## src/rtl/riscv_pkg.sv

```systemverilog
// Shared RISC-V datapath encodings for the load/store and write-back stage.
// Contents: write-back source select, memory-op codes, funct3 access sizes,
// LSU FSM state type, and store lane helpers (byte enables, lane replication).
package riscv_pkg;

  localparam int unsigned XLEN = 32;

  // Write-back source select (value 3 is reserved and behaves as ALU)
  localparam logic [1:0] WB_ALU = 2'd0;
  localparam logic [1:0] WB_MEM = 2'd1;
  localparam logic [1:0] WB_PC4 = 2'd2;

  // Memory operation (value 3 is unused and behaves as none)
  localparam logic [1:0] MEM_NONE  = 2'd0;
  localparam logic [1:0] MEM_LOAD  = 2'd1;
  localparam logic [1:0] MEM_STORE = 2'd2;

  // funct3 access size / sign
  localparam logic [2:0] F3_B  = 3'b000;
  localparam logic [2:0] F3_H  = 3'b001;
  localparam logic [2:0] F3_W  = 3'b010;
  localparam logic [2:0] F3_BU = 3'b100;
  localparam logic [2:0] F3_HU = 3'b101;

  typedef enum logic [1:0] {
    ST_IDLE = 2'd0,
    ST_REQ  = 2'd1,
    ST_RESP = 2'd2,
    ST_WB   = 2'd3
  } lsu_state_e;

  typedef enum logic [1:0] {
    SZ_B = 2'd0,
    SZ_H = 2'd1,
    SZ_W = 2'd2
  } acc_size_e;

  // Unrecognised funct3 values fall back to a full word
  function automatic acc_size_e size_of(input logic [2:0] funct3);
    case (funct3)
      F3_B, F3_BU: size_of = SZ_B;
      F3_H, F3_HU: size_of = SZ_H;
      default:     size_of = SZ_W;
    endcase
  endfunction

  function automatic logic [3:0] store_be(input logic [2:0] funct3, input logic [1:0] addr_lo);
    case (size_of(funct3))
      SZ_B:    store_be = 4'(4'b0001 << addr_lo);
      SZ_H:    store_be = addr_lo[1] ? 4'b1100 : 4'b0011;
      default: store_be = 4'b1111;
    endcase
  endfunction

  // Replicate the stored byte/halfword across every lane it could land in
  function automatic logic [XLEN-1:0] store_lanes(input logic [2:0] funct3, input logic [XLEN-1:0] data);
    case (size_of(funct3))
      SZ_B:    store_lanes = {4{data[7:0]}};
      SZ_H:    store_lanes = {2{data[15:0]}};
      default: store_lanes = data;
    endcase
  endfunction

  function automatic logic [XLEN-1:0] wb_mux(input logic [1:0] sel, input logic [XLEN-1:0] alu,
                                             input logic [XLEN-1:0] ld, input logic [XLEN-1:0] pc4);
    case (sel)
      WB_MEM:  wb_mux = ld;
      WB_PC4:  wb_mux = pc4;
      default: wb_mux = alu;
    endcase
  endfunction

endpackage

```

## src/rtl/load_align.sv

```systemverilog
// Load data aligner: picks the byte/halfword lane addressed by addr_lo out of
// the returned memory word and sign- or zero-extends it per funct3.
// Ports: rdata (memory word), addr_lo (byte offset), funct3, load_data_c (result).
module load_align
  import riscv_pkg::*;
(
  input  logic [XLEN-1:0] rdata,
  input  logic [1:0]      addr_lo,
  input  logic [2:0]      funct3,
  output logic [XLEN-1:0] load_data_c
);

  logic [7:0]  byte_c;
  logic [15:0] half_c;
  logic        unsigned_c;

  always_comb begin
    byte_c      = rdata[7:0];
    half_c      = addr_lo[1] ? rdata[31:16] : rdata[15:0];
    unsigned_c  = funct3[2];
    load_data_c = rdata;
    case (addr_lo)
      2'd1:    byte_c = rdata[15:8];
      2'd2:    byte_c = rdata[23:16];
      2'd3:    byte_c = rdata[31:24];
      default: byte_c = rdata[7:0];
    endcase
    case (size_of(funct3))
      SZ_B:    load_data_c = unsigned_c ? {24'h0, byte_c} : {{24{byte_c[7]}}, byte_c};
      SZ_H:    load_data_c = unsigned_c ? {16'h0, half_c} : {{16{half_c[15]}}, half_c};
      default: load_data_c = rdata;
    endcase
  end

endmodule

```

## src/rtl/lsu_wb_stage.sv

```systemverilog
// Load/store + write-back stage. Accepts one executed instruction, performs the
// data-memory access over req/gnt/rvalid, and drives the register-file write port.
// Ports: clk/rst (async active-high); ex_* handshake and instruction fields;
// mem_* request/response channel; w_en/rd_add/w_data register-file write;
// misalign_err pulse. Optional build macro LSU_MISALIGN_TRAP_EN traps misaligned
// H/W accesses instead of issuing them to memory.
module lsu_wb_stage
  import riscv_pkg::*;
#(
  parameter int unsigned ADDR_W = 32
) (
  input  logic              clk,
  input  logic              rst,
  input  logic              ex_valid,
  output logic              ex_ready,
  input  logic [XLEN-1:0]   ex_alu_result,
  input  logic [XLEN-1:0]   ex_store_data,
  input  logic [XLEN-1:0]   ex_pc4,
  input  logic [4:0]        ex_rd_add,
  input  logic              ex_reg_write,
  input  logic [1:0]        ex_wb_sel,
  input  logic [1:0]        ex_mem_op,
  input  logic [2:0]        ex_funct3,
  output logic              mem_req,
  output logic              mem_we,
  output logic [ADDR_W-1:0] mem_addr,
  output logic [3:0]        mem_be,
  output logic [XLEN-1:0]   mem_wdata,
  input  logic              mem_gnt,
  input  logic              mem_rvalid,
  input  logic [XLEN-1:0]   mem_rdata,
  output logic              w_en,
  output logic [4:0]        rd_add,
  output logic [XLEN-1:0]   w_data,
  output logic              misalign_err
);

  lsu_state_e        state_q, state_d;
  logic              ex_ready_q, ex_ready_d;
  logic              mem_req_q, mem_req_d, mem_we_q, mem_we_d;
  logic [ADDR_W-1:0] mem_addr_q, mem_addr_d;
  logic [3:0]        mem_be_q, mem_be_d;
  logic [XLEN-1:0]   mem_wdata_q, mem_wdata_d;
  logic              w_en_q, w_en_d, misalign_q, misalign_d;
  logic [4:0]        rd_add_q, rd_add_d;
  logic [XLEN-1:0]   w_data_q, w_data_d;

  // Instruction fields held across the memory access
  logic [XLEN-1:0]   alu_q, alu_d, pc4_q, pc4_d;
  logic [4:0]        rd_q, rd_d;
  logic              reg_write_q, reg_write_d;
  logic [1:0]        wb_sel_q, wb_sel_d;
  logic [2:0]        funct3_q, funct3_d;

  logic              is_mem_c, misaligned_c;
  logic [XLEN-1:0]   load_data_c;

  load_align u_load_align (
    .rdata       (mem_rdata),
    .addr_lo     (alu_q[1:0]),
    .funct3      (funct3_q),
    .load_data_c (load_data_c)
  );

  // Misalignment of the incoming access
  always_comb begin
    misaligned_c = 1'b0;
`ifdef LSU_MISALIGN_TRAP_EN
    case (size_of(ex_funct3))
      SZ_H:    misaligned_c = ex_alu_result[0];
      SZ_W:    misaligned_c = |ex_alu_result[1:0];
      default: misaligned_c = 1'b0;
    endcase
`endif
  end

  assign is_mem_c = (ex_mem_op == MEM_LOAD) || (ex_mem_op == MEM_STORE);

  // Next state and next registered outputs
  always_comb begin
    state_d     = state_q;
    mem_req_d   = 1'b0;
    mem_we_d    = 1'b0;
    mem_addr_d  = mem_addr_q;
    mem_be_d    = mem_be_q;
    mem_wdata_d = mem_wdata_q;
    w_en_d      = 1'b0;
    misalign_d  = 1'b0;
    rd_add_d    = rd_add_q;
    w_data_d    = w_data_q;
    alu_d       = alu_q;
    pc4_d       = pc4_q;
    rd_d        = rd_q;
    reg_write_d = reg_write_q;
    wb_sel_d    = wb_sel_q;
    funct3_d    = funct3_q;

    case (state_q)
      ST_IDLE, ST_WB: begin
        if (ex_valid && ex_ready_q) begin
          alu_d       = ex_alu_result;
          pc4_d       = ex_pc4;
          rd_d        = ex_rd_add;
          reg_write_d = ex_reg_write;
          wb_sel_d    = ex_wb_sel;
          funct3_d    = ex_funct3;
          if (is_mem_c && !misaligned_c) begin
            state_d     = ST_REQ;
            mem_req_d   = 1'b1;
            mem_we_d    = (ex_mem_op == MEM_STORE);
            mem_addr_d  = ADDR_W'({ex_alu_result[XLEN-1:2], 2'b00});
            mem_be_d    = store_be(ex_funct3, ex_alu_result[1:0]);
            mem_wdata_d = store_lanes(ex_funct3, ex_store_data);
          end else begin
            // Non-memory op, or a trapped misaligned access with its write squashed
            state_d    = ST_WB;
            w_en_d     = ex_reg_write && (ex_rd_add != 5'd0) && !misaligned_c;
            misalign_d = misaligned_c;
            rd_add_d   = ex_rd_add;
            w_data_d   = wb_mux(ex_wb_sel, ex_alu_result, XLEN'(0), ex_pc4);
          end
        end else begin
          state_d = ST_IDLE;
        end
      end
      ST_REQ: begin
        if (mem_gnt) begin
          state_d = ST_RESP;
        end else begin
          mem_req_d = 1'b1;
          mem_we_d  = mem_we_q;
        end
      end
      ST_RESP: begin
        if (mem_rvalid) begin
          state_d  = ST_WB;
          w_en_d   = reg_write_q && (rd_q != 5'd0);
          rd_add_d = rd_q;
          w_data_d = wb_mux(wb_sel_q, alu_q, load_data_c, pc4_q);
        end
      end
      default: state_d = ST_IDLE;
    endcase

    ex_ready_d = (state_d == ST_IDLE) || (state_d == ST_WB);
  end

  always_ff @(posedge clk or posedge rst) begin
    if (rst) begin
      state_q     <= ST_IDLE;
      ex_ready_q  <= 1'b1;
      mem_req_q   <= 1'b0;
      mem_we_q    <= 1'b0;
      mem_addr_q  <= '0;
      mem_be_q    <= 4'h0;
      mem_wdata_q <= '0;
      w_en_q      <= 1'b0;
      misalign_q  <= 1'b0;
      rd_add_q    <= 5'd0;
      w_data_q    <= '0;
      alu_q       <= '0;
      pc4_q       <= '0;
      rd_q        <= 5'd0;
      reg_write_q <= 1'b0;
      wb_sel_q    <= WB_ALU;
      funct3_q    <= F3_W;
    end else begin
      state_q     <= state_d;
      ex_ready_q  <= ex_ready_d;
      mem_req_q   <= mem_req_d;
      mem_we_q    <= mem_we_d;
      mem_addr_q  <= mem_addr_d;
      mem_be_q    <= mem_be_d;
      mem_wdata_q <= mem_wdata_d;
      w_en_q      <= w_en_d;
      misalign_q  <= misalign_d;
      rd_add_q    <= rd_add_d;
      w_data_q    <= w_data_d;
      alu_q       <= alu_d;
      pc4_q       <= pc4_d;
      rd_q        <= rd_d;
      reg_write_q <= reg_write_d;
      wb_sel_q    <= wb_sel_d;
      funct3_q    <= funct3_d;
    end
  end

  assign ex_ready     = ex_ready_q;
  assign mem_req      = mem_req_q;
  assign mem_we       = mem_we_q;
  assign mem_addr     = mem_addr_q;
  assign mem_be       = mem_be_q;
  assign mem_wdata    = mem_wdata_q;
  assign w_en         = w_en_q;
  assign rd_add       = rd_add_q;
  assign w_data       = w_data_q;
  assign misalign_err = misalign_q;

endmodule

```

## config.mk

```make
export PLATFORM = asap7
export DESIGN_NAME = lsu_wb_stage
export DESIGN_NICKNAME = d
export VERILOG_FILES = /design/src/rtl/riscv_pkg.sv /design/src/rtl/load_align.sv /design/src/rtl/lsu_wb_stage.sv
export SDC_FILE = /design/constraint.sdc
export NUM_CORES = 1
export LEC_CHECK = 0
export BUFFER_PORTS_ARGS = -buffer_cell BUFx2_ASAP7_75t_R
export CAP_MARGIN = 20
export CORE_MARGIN = 1
export CORE_UTILIZATION = 45
export CORNER = TC
export CTS_BUF_LIST = BUFx8_ASAP7_75t_R
export DETAILED_ROUTE_END_ITERATION = 8
export GPL_TIMING_DRIVEN = 0
export HOLD_SLACK_MARGIN = 6.0
export PLACE_DENSITY_LB_ADDON = 0.15
export SYNTH_ARGS = -nofsm -noshare
export SYNTH_HDL_FRONTEND = slang
export SYNTH_SLANG_ARGS = --single-unit
export TNS_END_PERCENT = 50
```

## constraint.sdc

```tcl
# times in ps, capacitances in fF
create_clock -name clk -period 1120 [get_ports clk]
set_input_delay 280 -clock clk [delete_from_list [all_inputs] [get_ports clk]]
set_output_delay 280 -clock clk [all_outputs]
set_load 1 [all_outputs]
```

---- Yosys cells after proc, flatten, opt, wreduce, memory -nomap -nowiden ----
Cells that the tools add are included.
cells by class
  reduce and logical (&&, ||, !) cells .... 22
  mux-type cells .......................... 40
  shift operators ......................... 1
  eq/ne operators ......................... 25
operators with widths
  kind                                                                    number
  32-bit one-hot mux with 2 select lines                                  5
  32-bit 2-to-1 mux                                                       5
  8-bit one-hot mux with 3 select lines                                   1
  2-bit equality test (second input constant)                             8
  16-bit 2-to-1 mux                                                       1
  5-bit 2-to-1 mux                                                        3
  2-bit by 1-bit equality test with 1-bit output (second input constant)  7
  2-bit 2-to-1 mux                                                        7
  3-bit equality test (second input constant)                             4
  5-bit one-hot mux with 2 select lines                                   1
  5-bit nonzero test                                                      2
  2-bit OR reduction                                                      5
  1-bit 2-to-1 mux                                                        9
  2-bit zero test                                                         4
  2-bit != test (second input constant)                                   4
  2-bit one-hot mux with 2 select lines                                   2
  4-bit one-hot mux with 2 select lines                                   1
  3-bit by 1-bit equality test with 1-bit output (second input constant)  2
  3-bit zero test                                                         2
  1-bit one-hot mux with 2 select lines                                   3
  2-bit one-hot mux with 3 select lines                                   1
  4-bit 2-to-1 mux                                                        1
  4-bit AND reduction                                                     1
  1-bit by 2-bit left shift with 4-bit output (first input constant)      1
  5 further kinds                                                         8
storage, ports and cells
  word-level logic and storage cells ...... 104
  register bits after elaboration ......... 184
  output and inout port bits .............. 110
  bits of input ports ..................... 146

---- Depth between registers and ports, before layout ----
Gate-level depths: netlist of run 1.
  depth in word-level cells ............... 8
  mapped depth ............................ 8
  mapped depth without buffers ............ 5

---- Hierarchy ----
From an unflattened synthesis of run 1, not the netlist that was laid out.
second synthesis, totals
  cell total of the unflattened synthesis .. 1329
  area total of the unflattened synthesis .. 174.173 um^2
modules (own cells, without submodules)
  module        times used  area an instance (um^2)  sequential area each (um^2)  cells an instance
  lsu_wb_stage  1           162.727                  69.751                       1213
  load_align    1           11.445                   0.000                        116

---- Least setup slack after synthesis of run 1 ----
Ideal clock, no wire load.
  path type ............................... in2reg
  start point ............................. in ex_mem_op[0]
  end point ............................... reg w_data_q[6], in the netlist w_data[6]
  setup time .............................. 21.5 ps
  required time ........................... 1098.5 ps
  data arrival time ....................... 461.3 ps
  setup slack ............................. 637.2 ps
  cell stages on the path ................. 7
  buffers on the path ..................... 2
  cells stage by stage .................... XOR2x2 -> OR4x1 -> BUFx3 -> NAND2x2 -> BUFx6f -> OA21x2 -> AO32x1
on the way
  word-level cells in the longest chain between the ends .. 4
  elaborated cells on any way between the ends .. 5
  classes of those cells .................. eq/ne: 3; reduce/logical: 2
RTL lines
  element                                                                                       line                 text
  from (decl)                                                                                   lsu_wb_stage.sv:22   input logic [1:0] ex_mem_op,
  2-bit by 1-bit equality test with 1-bit output / 2-bit equality test (equally long branches)  lsu_wb_stage.sv:77   assign is_mem_c = (ex_mem_op == MEM_LOAD) || (ex_mem_op == MEM_STORE);
  1-bit logical OR *                                                                            lsu_wb_stage.sv:77
  2-bit != test (no line) *                                                                     -
  4-bit AND reduction (no line) *                                                               -
  to (signal assigned)                                                                          lsu_wb_stage.sv:178  w_data_q <= w_data_d;
  to (decl)                                                                                     lsu_wb_stage.sv:46   logic [XLEN-1:0] w_data_q, w_data_d;
Every way passes the cells marked *; elsewhere a longest branch is shown, timed or not.
A chain may end at the register's enable or synchronous reset.

---- Worst setup path after layout of run 1 ----
Same ends and word-level chain as after synthesis.

==> results of run 1 <==
-- critical path, delay by kind of cell --
kind                      cells  cell delay [ps]
buffers and inverters         3               79
and+or+nand+nor               2               70
AOI/OAI and AO/OA             2               48
xor gates and xnor gates      1               28
-- flip-flops by register name, indices dropped and copies added, names as in the netlist --
signal and count:
wb_sel_q 2, alu_q 32, mem_addr 30, rd_add 5, mem_wdata 32, mem_req 1
pc4_q 32, ex_ready 1, rd_q 5, w_data 32, state_q 2, reg_write_q 1
funct3_q 3, mem_we 1, mem_be 4, w_en 1
-- synthesized netlist by cell type, drive strengths merged (2+ instances only) --
| cell | count |
|---|---|
| AND2 | 53 |
| OA221 | 6 |
| AO221 | 22 |
| DFFASRHQN | 184 |
| AO32 | 8 |
| INV | 180 |
| BUF | 101 |
| NAND2 | 172 |
| OA211 | 92 |
| AOI21 | 26 |
| AO211 | 2 |
| AND4 | 9 |
| OA22 | 7 |
| AO31 | 2 |
| OR2 | 4 |
| OA21 | 147 |
| OR3 | 95 |
| NOR2 | 4 |
| AND3 | 49 |
| AO21 | 65 |
| AO22 | 8 |
| XOR2 | 2 |
| XNOR2 | 2 |
-- routing by layer --
metal	share of wire [%]	GRT usage [%]	wire length, um
M2	37	30.8	1790
M3	46	24.7	2230
M5	4.3	4.14	205
M4	12	4.12	592
M7	0	0	0
M6	0.041	0	2
-- cell usage in the layout (no fill, tap or decap), types with 3 or more instances in the layout --
cell / instances
INVx2: 4
BUFx2: 342
BUFx6f: 3
AO221x1: 22
OR2x2: 4
OA221x2: 6
AND2x2: 52
AO21x1: 65
AO22x1: 8
BUFx3: 8
AND4x1: 9
INVx1: 178
TIELOx1: 3
TIEHIx1: 184
AND3x1: 49
BUFx8: 19
INVx5: 5
OA21x2: 147
BUFx24: 4
DFFASRHQNx1: 184
OA211x2: 92
OA22x2: 7
AO32x1: 8
OR3x1: 95
INVx4: 3
NAND2x1: 171
NOR2x1: 4
AOI21x1: 26
-- cell type report --
| cell class | count | area (um2) |
|---|---|---|
| timing repair buffer | 256 | 20.1 |
| fill | 2128 | 159 |
| clock buffer | 19 | 3.32 |
| sequential | 184 | 69.8 |
| tap | 140 | 4.08 |
| buffer | 101 | 7.70 |
| inverter | 180 | 7.93 |
| clock inverter | 13 | 1.37 |
| multi-input combinational | 782 | 78.6 |
| tie | 187 | 8.18 |
-- power by group through the flow --
stage               Sequential [mW]  Combinational [mW]  Clock [mW]
global placement              0.410               0.602           0
finish                        0.402               0.611       0.139
global route                  0.407               0.638       0.146
detailed placement            0.407               0.608           0
floorplan                     0.400               0.468           0
CTS                           0.402               0.610       0.141
-- cell families after synthesis --
kind of cell,synth area share [%]
buffers and inverters,9.50
other,0.0533
AOI/OAI and AO/OA,26.5
xor gates and xnor gates,0.391
and+or+nand+nor,21.0
DFF,42.5
-- final timing paths --
check	from	to	slack [ps]
setup / recovery	ex_mem_op[0]	w_data[6]$_DFFE_PP0P_	656
hold / removal	mem_we$_DFFE_PP0P_	mem_we$_DFFE_PP0P_	57
setup reg to reg	state_q[0]$_DFF_PP0_	pc4_q[13]$_DFFE_PP0P_	788
hold reg to reg	mem_we$_DFFE_PP0P_	mem_we$_DFFE_PP0P_	57
max in group asynchronous	rst	funct3_q[1]$_DFFE_PP1P_	751
min in group asynchronous	rst	mem_addr[21]$_DFFE_PP0P_	221
-- per-stage QoR --
step           TNS [ps]  setup slack (ps)
2_1_floorplan         0               139
3_3_place_gp       -174             -94.8
3_5_place_dp          0               591
4_1_cts               0               651
5_1_grt               0               648
6_report              0               656
==> impl_metrics.py, run 1 <==
metrics = {
    "outcome": {
        "status": "finished clean",
    },
    "placement": {
        "dpl_cell_area_um2": 196,
        "place_inst": 1830,
        "hpwl_mm": 3.77,
        "io_buffer_count": 252,
        "place.gp.congestion": 0.608,
    },
    "yosys": {
        "synth_largest_area_cell": "DFFASRHQNx1",
        "synthesis.area_um2": 164,
        "synth_warnings": 1,
        "async_reset_ff_share_pct": 100,
        "yosysSeqAreaShare_pct": 42.5,
        "avgSynthCellArea_um2": 0.131,
        "yosys.area.top_type_share_pct": 42.5,
        "synthTopCellsByArea": "DFFASRHQNx1 (43%), OA21x2 (9.1%), NAND2x1 (9.1%)",
        "synth.distinct_cells": 37,
        "ys_ff_latch": 184,
        "synth_ff_type": "DFFASRHQNx1",
        "postSynthCellCount": 1249,
    },
    "power": {
        "comb_power_share_pct": 53.0,
        "switching_share_pct": 37.8,
        "ir_worst_vdd_v": 0.00150,
        "p_sw_uw": 435,
        "clkPwrFrac_pct": 12.1,
        "finalPower_mw": 1.15,
        "p_per_area_mw_per_mm2": 5730,
        "seqPwrFrac_pct": 34.9,
        "cell_internal_pwr_uw": 717,
        "power.leakage_nw": 143,
    },
    "worst_hold_path": {
        "whs_path_depth": 1,
        "hold_class": "reg -> reg",
    },
    "finish": {
        "nets": 1855,
        "num_antenna_cells": 0,
        "drive_gt1_share_pct": 41.2,
        "finalNonFillerCells": 1862,
        "syn2layout_area_growth_pct": 22.6,
        "final_core_util_pct": 55.8,
        "fin_area_um2": 201,
    },
    "grt": {
        "grt_pass1_wl_mm": 7.11,
        "grt_util_all_layers_pct": 12.9,
        "grt_pass1_vias": 12400,
        "overflow": 0,
        "grt_max_degree": 46,
    },
    "clock_network": {
        "cts_buffer_depth": 2,
        "clk_pin_slew_worst_paths_ps": 19,
        "ctsHoldBuffers": 0,
        "clock_latency_ps": 69,
        "tritoncts.num_buffers": 17,
        "cts_sinks": 184,
        "post_cts_resized": 0,
        "postCtsSetupBuffers": 0,
        "cts_tree": "done",
        "clock-root-buffer": "BUFx8",
        "htreeDepth": 4,
    },
    "critical_path": {
        "required_ps": 1166,
        "critPathKind": "in -> reg",
        "start_kind": "input port",
        "reg2reg_depth": 8,
        "cp_cell_sequence": "BUFx2 > XOR2x2 > OR4x1 > BUFx3 > NAND2x2 > BUFx6f > OA21x2 > AO32x1",
        "cpPeakStageDelay_ps": 46,
        "crit_slowest_cell": "OR4x1",
        "worstPathMaxFanout": 10,
        "crit_arrival_ps": 510,
        "cp-end-kind": "register",
    },
    "floorplan": {
        "die_x_um": 21.1,
        "die_h_um": 21.1,
        "coreArea_um2": 360,
        "start_util_pct": 45.5,
        "io_pins": 256,
        "dieArea_um2": 445,
        "rows": 70,
    },
    "routing": {
        "wl_per_cell_um": 2.59,
        "drc": 0,
        "vias_per_cell": 7.41,
        "num_vias": 13800,
        "drtIter0Drc": 292,
        "routed_wl_mm": 4.82,
        "drtPass1Iterations": 6,
        "drtAntennaViolNets": 0,
    },
    "sta": {
        "holdWs_ps": 56.6,
        "rsz0062_at_grt": "no",
        "setup_violations": 0,
        "slew_headroom_pct": 72.6,
        "final_hold_viol_count": 0,
        "worst_pin_slew_ps": 87.8,
        "period_needed_ps": 464,
        "fin_crit_sh_pct": 41.4,
        "max_freq_mhz": 2160,
        "final_max_slew_viol_count": 0,
        "skew_ps": 6.38,
    },
    "run": {
        "drv_cap": 0,
    },
}
Note: power is estimated with default switching activity, not from simulation.
==> inputs of run 2 (changes only) <==
Settings changed: ABC_AREA from default to 1.
Clock period 1120 ps to 380 ps, I/O delays scaled along.
==> run 2 against run 1 <==
Compared with the run above: clock power rose to 2.7 times the previous value; sequential share of layout area rose by 1.7 points; setup slack worse by 610 ps; core utilization up 0.46 points; register-to-register slack worse by 740 ps; routed wire length down 9.2%; final cell count is 4.1% lower; global-route usage down 0.61 points; clock skew fell by 1.1 ps.
==> impl_metrics.py, run 2 <==
metrics = {
    "critical_path": {
        "path_buf_inv": 2,
        "worstPathMaxFanout": 10,
        "cp_cell_sequence": "INVx5 > NOR2x2 > AND3x2 > AOI21x1 > BUFx6f > OAI21x1 > AOI21x1 > OAI21x1",
        "cpPeakStageDelay_ps": 87,
        "crit_arrival_ps": 376,
        "start_kind": "register",
        "cpLargestDelayFamily": "flip-flops",
        "cp-end-kind": "register",
        "crit_slowest_cell": "DFFASRHQNx1",
        "critPathKind": "reg -> reg",
        "required_ps": 425,
    },
    "placement": {
        "hpwl_mm": 3.36,
        "place_inst": 1755,
        "place.gp.congestion": 0.614,
        "io_buffer_count": 252,
    },
    "run": {
        "drv_cap": 0,
    },
    "yosys": {
        "synth_fa_ha_area_share_pct": 0,
        "synthTopCellsByArea": "DFFASRHQNx1 (45%), AO21x1 (9.3%), AND3x1 (7.5%)",
        "synthXorXnorAreaFrac_pct": 0.308,
        "yosysMostFrequentCell": "INVx1",
        "synth-compound-area-share_pct": 29.1,
        "synth_warnings": 1,
        "synth_ff_type": "DFFASRHQNx1",
        "yosys.area.top_type_share_pct": 44.7,
        "synth_largest_area_cell": "DFFASRHQNx1",
        "synth.distinct_cells": 33,
        "synth_commonest_cells": "INVx1 (217), DFFASRHQNx1 (184), AO21x1 (166)",
        "avgSynthCellArea_um2": 0.132,
        "postSynthCellCount": 1179,
        "synthSimpleGateAreaFrac_pct": 14.8,
        "synth_comb_area_leader": "compound AO/OA/AOI/OAI gates",
        "ys_ff_latch": 184,
        "synthesis.area_um2": 156,
        "async_reset_ff_share_pct": 100,
        "yosysSeqAreaShare_pct": 44.7,
    },
    "clock_network": {
        "cts_sinks": 184,
        "post_cts_resized": 0,
        "postCtsSetupBuffers": 0,
        "cts_buffer_depth": 2,
        "tritoncts.num_buffers": 17,
        "cts_tree": "done",
        "clock_latency_ps": 66,
        "ctsHoldBuffers": 0,
        "htreeDepth": 4,
        "clock-root-buffer": "BUFx8",
        "clk_pin_slew_worst_paths_ps": 20,
    },
    "finish": {
        "nets": 1784,
        "mostFrequentLayoutCell": "BUFx2",
        "finalNonFillerCells": 1785,
        "drive_gt1_share_pct": 24.7,
        "syn2layout_area_growth_pct": 23.0,
        "final_cell_mix": "BUFx2 (319), INVx1 (220), DFFASRHQNx1 (184), TIEHIx1 (184), AO21x1 (166)",
        "num_antenna_cells": 0,
    },
    "sta": {
        "final_hold_viol_count": 0,
        "skew_ps": 5.23,
        "slew_headroom_pct": 58.7,
        "fin_crit_sh_pct": 87.0,
        "worst_pin_slew_ps": 132,
        "final_max_slew_viol_count": 0,
        "period_needed_ps": 331,
        "rsz0062_at_grt": "no",
        "setup_violations": 0,
        "max_freq_mhz": 3020,
    },
    "grt": {
        "grt_util_all_layers_pct": 12.3,
        "grt_max_degree": 68,
        "grt_pass1_wl_mm": 6.50,
        "overflow": 0,
        "grt_pass1_vias": 11500,
    },
    "outcome": {
        "status": "finished clean",
    },
    "floorplan": {
        "start_util_pct": 45.7,
        "die_h_um": 20.6,
        "coreArea_um2": 341,
        "die_x_um": 20.6,
        "rows": 68,
        "io_pins": 256,
        "dieArea_um2": 425,
    },
    "routing": {
        "drtIter0Drc": 297,
        "num_vias": 12900,
        "routed_wl_mm": 4.38,
        "wl_per_cell_um": 2.45,
        "drc": 0,
        "vias_per_cell": 7.22,
        "drtAntennaViolNets": 0,
        "drtPass1Iterations": 4,
    },
    "worst_hold_path": {
        "hold_class": "in -> async",
    },
    "power": {
        "finalPower_mw": 3.30,
        "power.leakage_nw": 125,
        "ir_worst_vdd_v": 0.00509,
        "p_per_area_mw_per_mm2": 17200,
    },
}
[run 2: changes by cell type in the layout (fill, tap and decap cells not counted), sizes merged, moves of 86 or more]
cell	before	now
AND3	49	135
AO21	65	166
NAND2	172	82
OA21	147	9
OA211	92	0
OAI21	1	99
OR3	95	1
[run 2: power by group]
part	internal, mW	leakage [nW]	switching (mW)
Clock	0.179	5.28	0.203
Sequential	0.922	30.7	0.0903
Combinational	0.770	89.3	1.14
[run 2: metrics by stage]
| stage | hold WS, ps | worst slack, ps | util [%] | TNS [ps] | cell area [um2] |
|---|---|---|---|---|---|
| final | 30.0 | 49.2 | 56.3 | 0 | 192 |
| after global routing | 24.9 | 42.1 | 56.3 | 0 | 192 |
| after CTS | 25.3 | 54.6 | 56.3 | 0 | 192 |
| after detailed placement | 67.9 | 22.1 | 55.1 | 0 | 188 |
| after global placement | 67.3 | -53.5 | 54.7 | -92.4 | 186 |
| after floorplan | 67.5 | 49.3 | - | 0 | 164 |
[run 2: path summary, 6_finish.rpt]
path | start | end | slack [ps] | cells after the start
max | funct3_q[1]$_DFFE_PP1P_ | w_data[24]$_DFFE_PP0P_ | 49 | 8
min | rst | mem_addr[24]$_DFFE_PP0P_ | 30 | 2
max reg2reg | funct3_q[1]$_DFFE_PP1P_ | w_data[24]$_DFFE_PP0P_ | 49 | 8
min reg2reg | mem_we$_DFFE_PP0P_ | mem_we$_DFFE_PP0P_ | 68 | 2
max in group asynchronous | rst | alu_q[6]$_DFFE_PP0P_ | 230 | 4
min in group clk | ex_mem_op[1] | mem_we$_DFFE_PP0P_ | 54 | 2
[run 2: layer usage]
| layer | vias to the layer above | GRT usage [%] | wire length [um] |
|---|---|---|---|
| M2 | 7074 | 29.5 | 1610 |
| M3 | 987 | 23.6 | 2050 |
| M5 | 4 | 4.01 | 209 |
| M6 | 0 | 0 | 0 |
| M1 | 4635 | - | - |
| M7 | - | 0 | 0 |
| M4 | 192 | 3.72 | 505 |
[run 2: area by class of cell]
type                            count  area [um2]
Clock inverter                     11       0.744
Multi-Input combinational cell    681        68.9
Sequential cell                   184        69.8
Clock buffer                       19        3.32
Inverter                          221        9.86
Buffer                             91        7.45
Tie cell                          187        8.18
Fill cell                        2001         149
Tap cell                          136        3.97
Timing Repair Buffer              255        19.7
[run 2: logic make-up (layout without fill, tap and decap cells)]
logic type,count (synthesis),count (layout)
flops,184,184
buf+inv,312,597
xor+xnor,3,3
compound gates,416,416
other cells,2,187
simple gates,262,262
==> inputs of run 3 (changes only) <==
Settings changed: REMOVE_ABC_BUFFERS from default to 1.
Clock period 380 ps to 310 ps, I/O delays scaled along.
==> run 3 against run 2 <==
Compared with the run above: combinational power increased by 24%; largest cell class is now multi-input gates; hold slack improved by 1.8 ps; die area unchanged; critical endpoint is now ex_ready$_DFF_PP1_; cell area about the same; setup slack got worse by 40 ps; first-iteration DRC count decreased by 19%.
==> impl_metrics.py, run 3 (synthesized netlist as in run 2, its figures left out) <==
metrics = {
    "outcome": {
        "status": "finished clean",
    },
    "grt": {
        "grt_max_degree": 71,
        "grt_util_all_layers_pct": 12.3,
        "grt_pass1_wl_mm": 6.51,
        "grt_pass1_vias": 11500,
        "overflow": 0,
    },
    "finish": {
        "nets": 1735,
        "finalNonFillerCells": 1738,
        "syn2layout_area_growth_pct": 23.0,
        "num_antenna_cells": 0,
        "mostFrequentLayoutCell": "BUFx2",
        "drive_gt1_share_pct": 23.2,
        "final_cell_mix": "BUFx2 (252), INVx1 (212), DFFASRHQNx1 (184), TIEHIx1 (184), AO21x1 (165)",
        "fillCellCount": 1958,
        "final_core_util_pct": 56.3,
    },
    "floorplan": {
        "io_pins": 256,
        "coreArea_um2": 341,
        "rows": 68,
        "die_h_um": 20.6,
        "dieArea_um2": 425,
        "die_x_um": 20.6,
        "start_util_pct": 45.7,
    },
    "clock_network": {
        "clk_pin_slew_worst_paths_ps": 19,
        "cts_buffer_depth": 2,
        "clock_latency_ps": 67,
        "htreeDepth": 4,
        "cts_tree": "done",
        "tritoncts.num_buffers": 17,
        "clock-root-buffer": "BUFx8",
        "cts_sinks": 184,
    },
    "power": {
        "p_per_area_mw_per_mm2": 21400,
        "finalPower_mw": 4.10,
        "power.leakage_nw": 126,
        "ir_worst_vdd_v": 0.00693,
    },
    "sta": {
        "max_freq_mhz": 3320,
        "holdWs_ps": 31.7,
        "rsz0062_at_grt": "yes",
        "skew_ps": 5.74,
        "period_needed_ps": 301,
        "final_hold_viol_count": 0,
        "tns_ps": 0,
        "setup_violations": 0,
        "slew_headroom_pct": 6.80,
        "worst_pin_slew_ps": 298,
        "final_max_slew_viol_count": 0,
        "fin_crit_sh_pct": 97.1,
    },
    "routing": {
        "routed_wl_mm": 4.33,
        "drtIter0Drc": 242,
        "num_vias": 12700,
        "vias_per_cell": 7.33,
        "drc": 0,
        "dr.max_layer_used": "M5",
        "wl_m2_mm": 1.63,
        "drtAntennaViolNets": 0,
        "m4_wirelength_um": 517,
        "wl_per_cell_um": 2.49,
        "m3RoutedLength_mm": 2.01,
        "drtPass1Iterations": 4,
    },
    "critical_path": {
        "crit_arrival_ps": 351,
        "crit_cells": 8,
        "crit_slowest_cell": "DFFASRHQNx1",
        "cpPeakStageDelay_ps": 67,
        "reg2reg_depth": 8,
        "cp_cell_sequence": "XNOR2x2 > AND2x6 > BUFx3 > INVx3 > BUFx16f > AND3x4 > NOR2x1 > AOI21x1",
        "critPathKind": "reg -> reg",
        "cpLargestDelayFamily": "simple AND/OR/NAND/NOR gates",
        "path_buf_inv": 3,
        "start_kind": "register",
        "cp-end-kind": "register",
        "worstPathMaxFanout": 36,
        "required_ps": 360,
    },
    "worst_hold_path": {
        "hold_class": "in -> async",
    },
    "placement": {
        "hpwl_mm": 2.74,
        "place.gp.congestion": 0.561,
        "io_buffer_count": 252,
        "place_inst": 1673,
    },
    "run": {
        "drv_cap": 0,
    },
}
==> run 3: layer usage <==
layer	GRT usage, %	vias up
M1	-	4549
M2	28.9	7123
M3	23.4	898
M4	4.38	178
M5	3.87	0
M6	0	0
M7	0	-
==> run 3: worst register-to-register path: stages (launching register included) <==
cell         delay (ps)
DFFASRHQNx1          67
XNOR2x2              46
AND2x6               29
BUFx3                21
INVx3                18
BUFx16f              28
AND3x4               48
NOR2x1               15
AOI21x1              14
==> run 3: metrics by stage <==
step | cell area [um2] | setup slack [ps]
after global placement | 179 | -700
after detailed placement | 183 | -358
after global routing | 192 | -3.41
final | 192 | 9.01
after CTS | 192 | 2.12
after floorplan | 157 | -468
==> run 3: where the power goes <==
group	internal (mW)	leakage (nW)	switching, mW
Clock	0.223	5.56	0.260
Combinational	0.952	90.1	1.42
Sequential	1.13	30.7	0.115
Total	2.31	126	1.79
==> run 3: path summary, 6_finish.rpt <==
kind | from | to | slack (ps)
max | state_q[1]$_DFF_PP0_ | ex_ready$_DFF_PP1_ | 9
min | rst | mem_addr[18]$_DFFE_PP0P_ | 32
max reg2reg | state_q[1]$_DFF_PP0_ | ex_ready$_DFF_PP1_ | 9
min reg2reg | mem_we$_DFFE_PP0P_ | mem_we$_DFFE_PP0P_ | 69
max in group asynchronous | rst | pc4_q[13]$_DFFE_PP0P_ | 124
min in group clk | ex_mem_op[1] | mem_we$_DFFE_PP0P_ | 36
==> run 3: final cells by class <==
type	count	area (um2)	area share [%]
Sequential cell	184	69.8	36.3
Tie cell	187	8.18	4.26
Timing Repair inverter	2	0.204	0.106
Clock buffer	19	3.32	1.73
Clock inverter	13	0.962	0.501
Multi-Input combinational cell	693	71.4	37.2
Tap cell	136	3.97	2.07
Timing Repair Buffer	283	23.5	12.2
Inverter	221	10.7	5.58
==> run 3: repair_timing <==
item,4_1_cts,5_1_grt
cloned,14,0
gates resized for setup,48,3
pin swaps,11,3
setup buffers,16,5
hold endpoints to repair,0,0
hold buffers,0,0
endpoints found under the setup margin,184,68
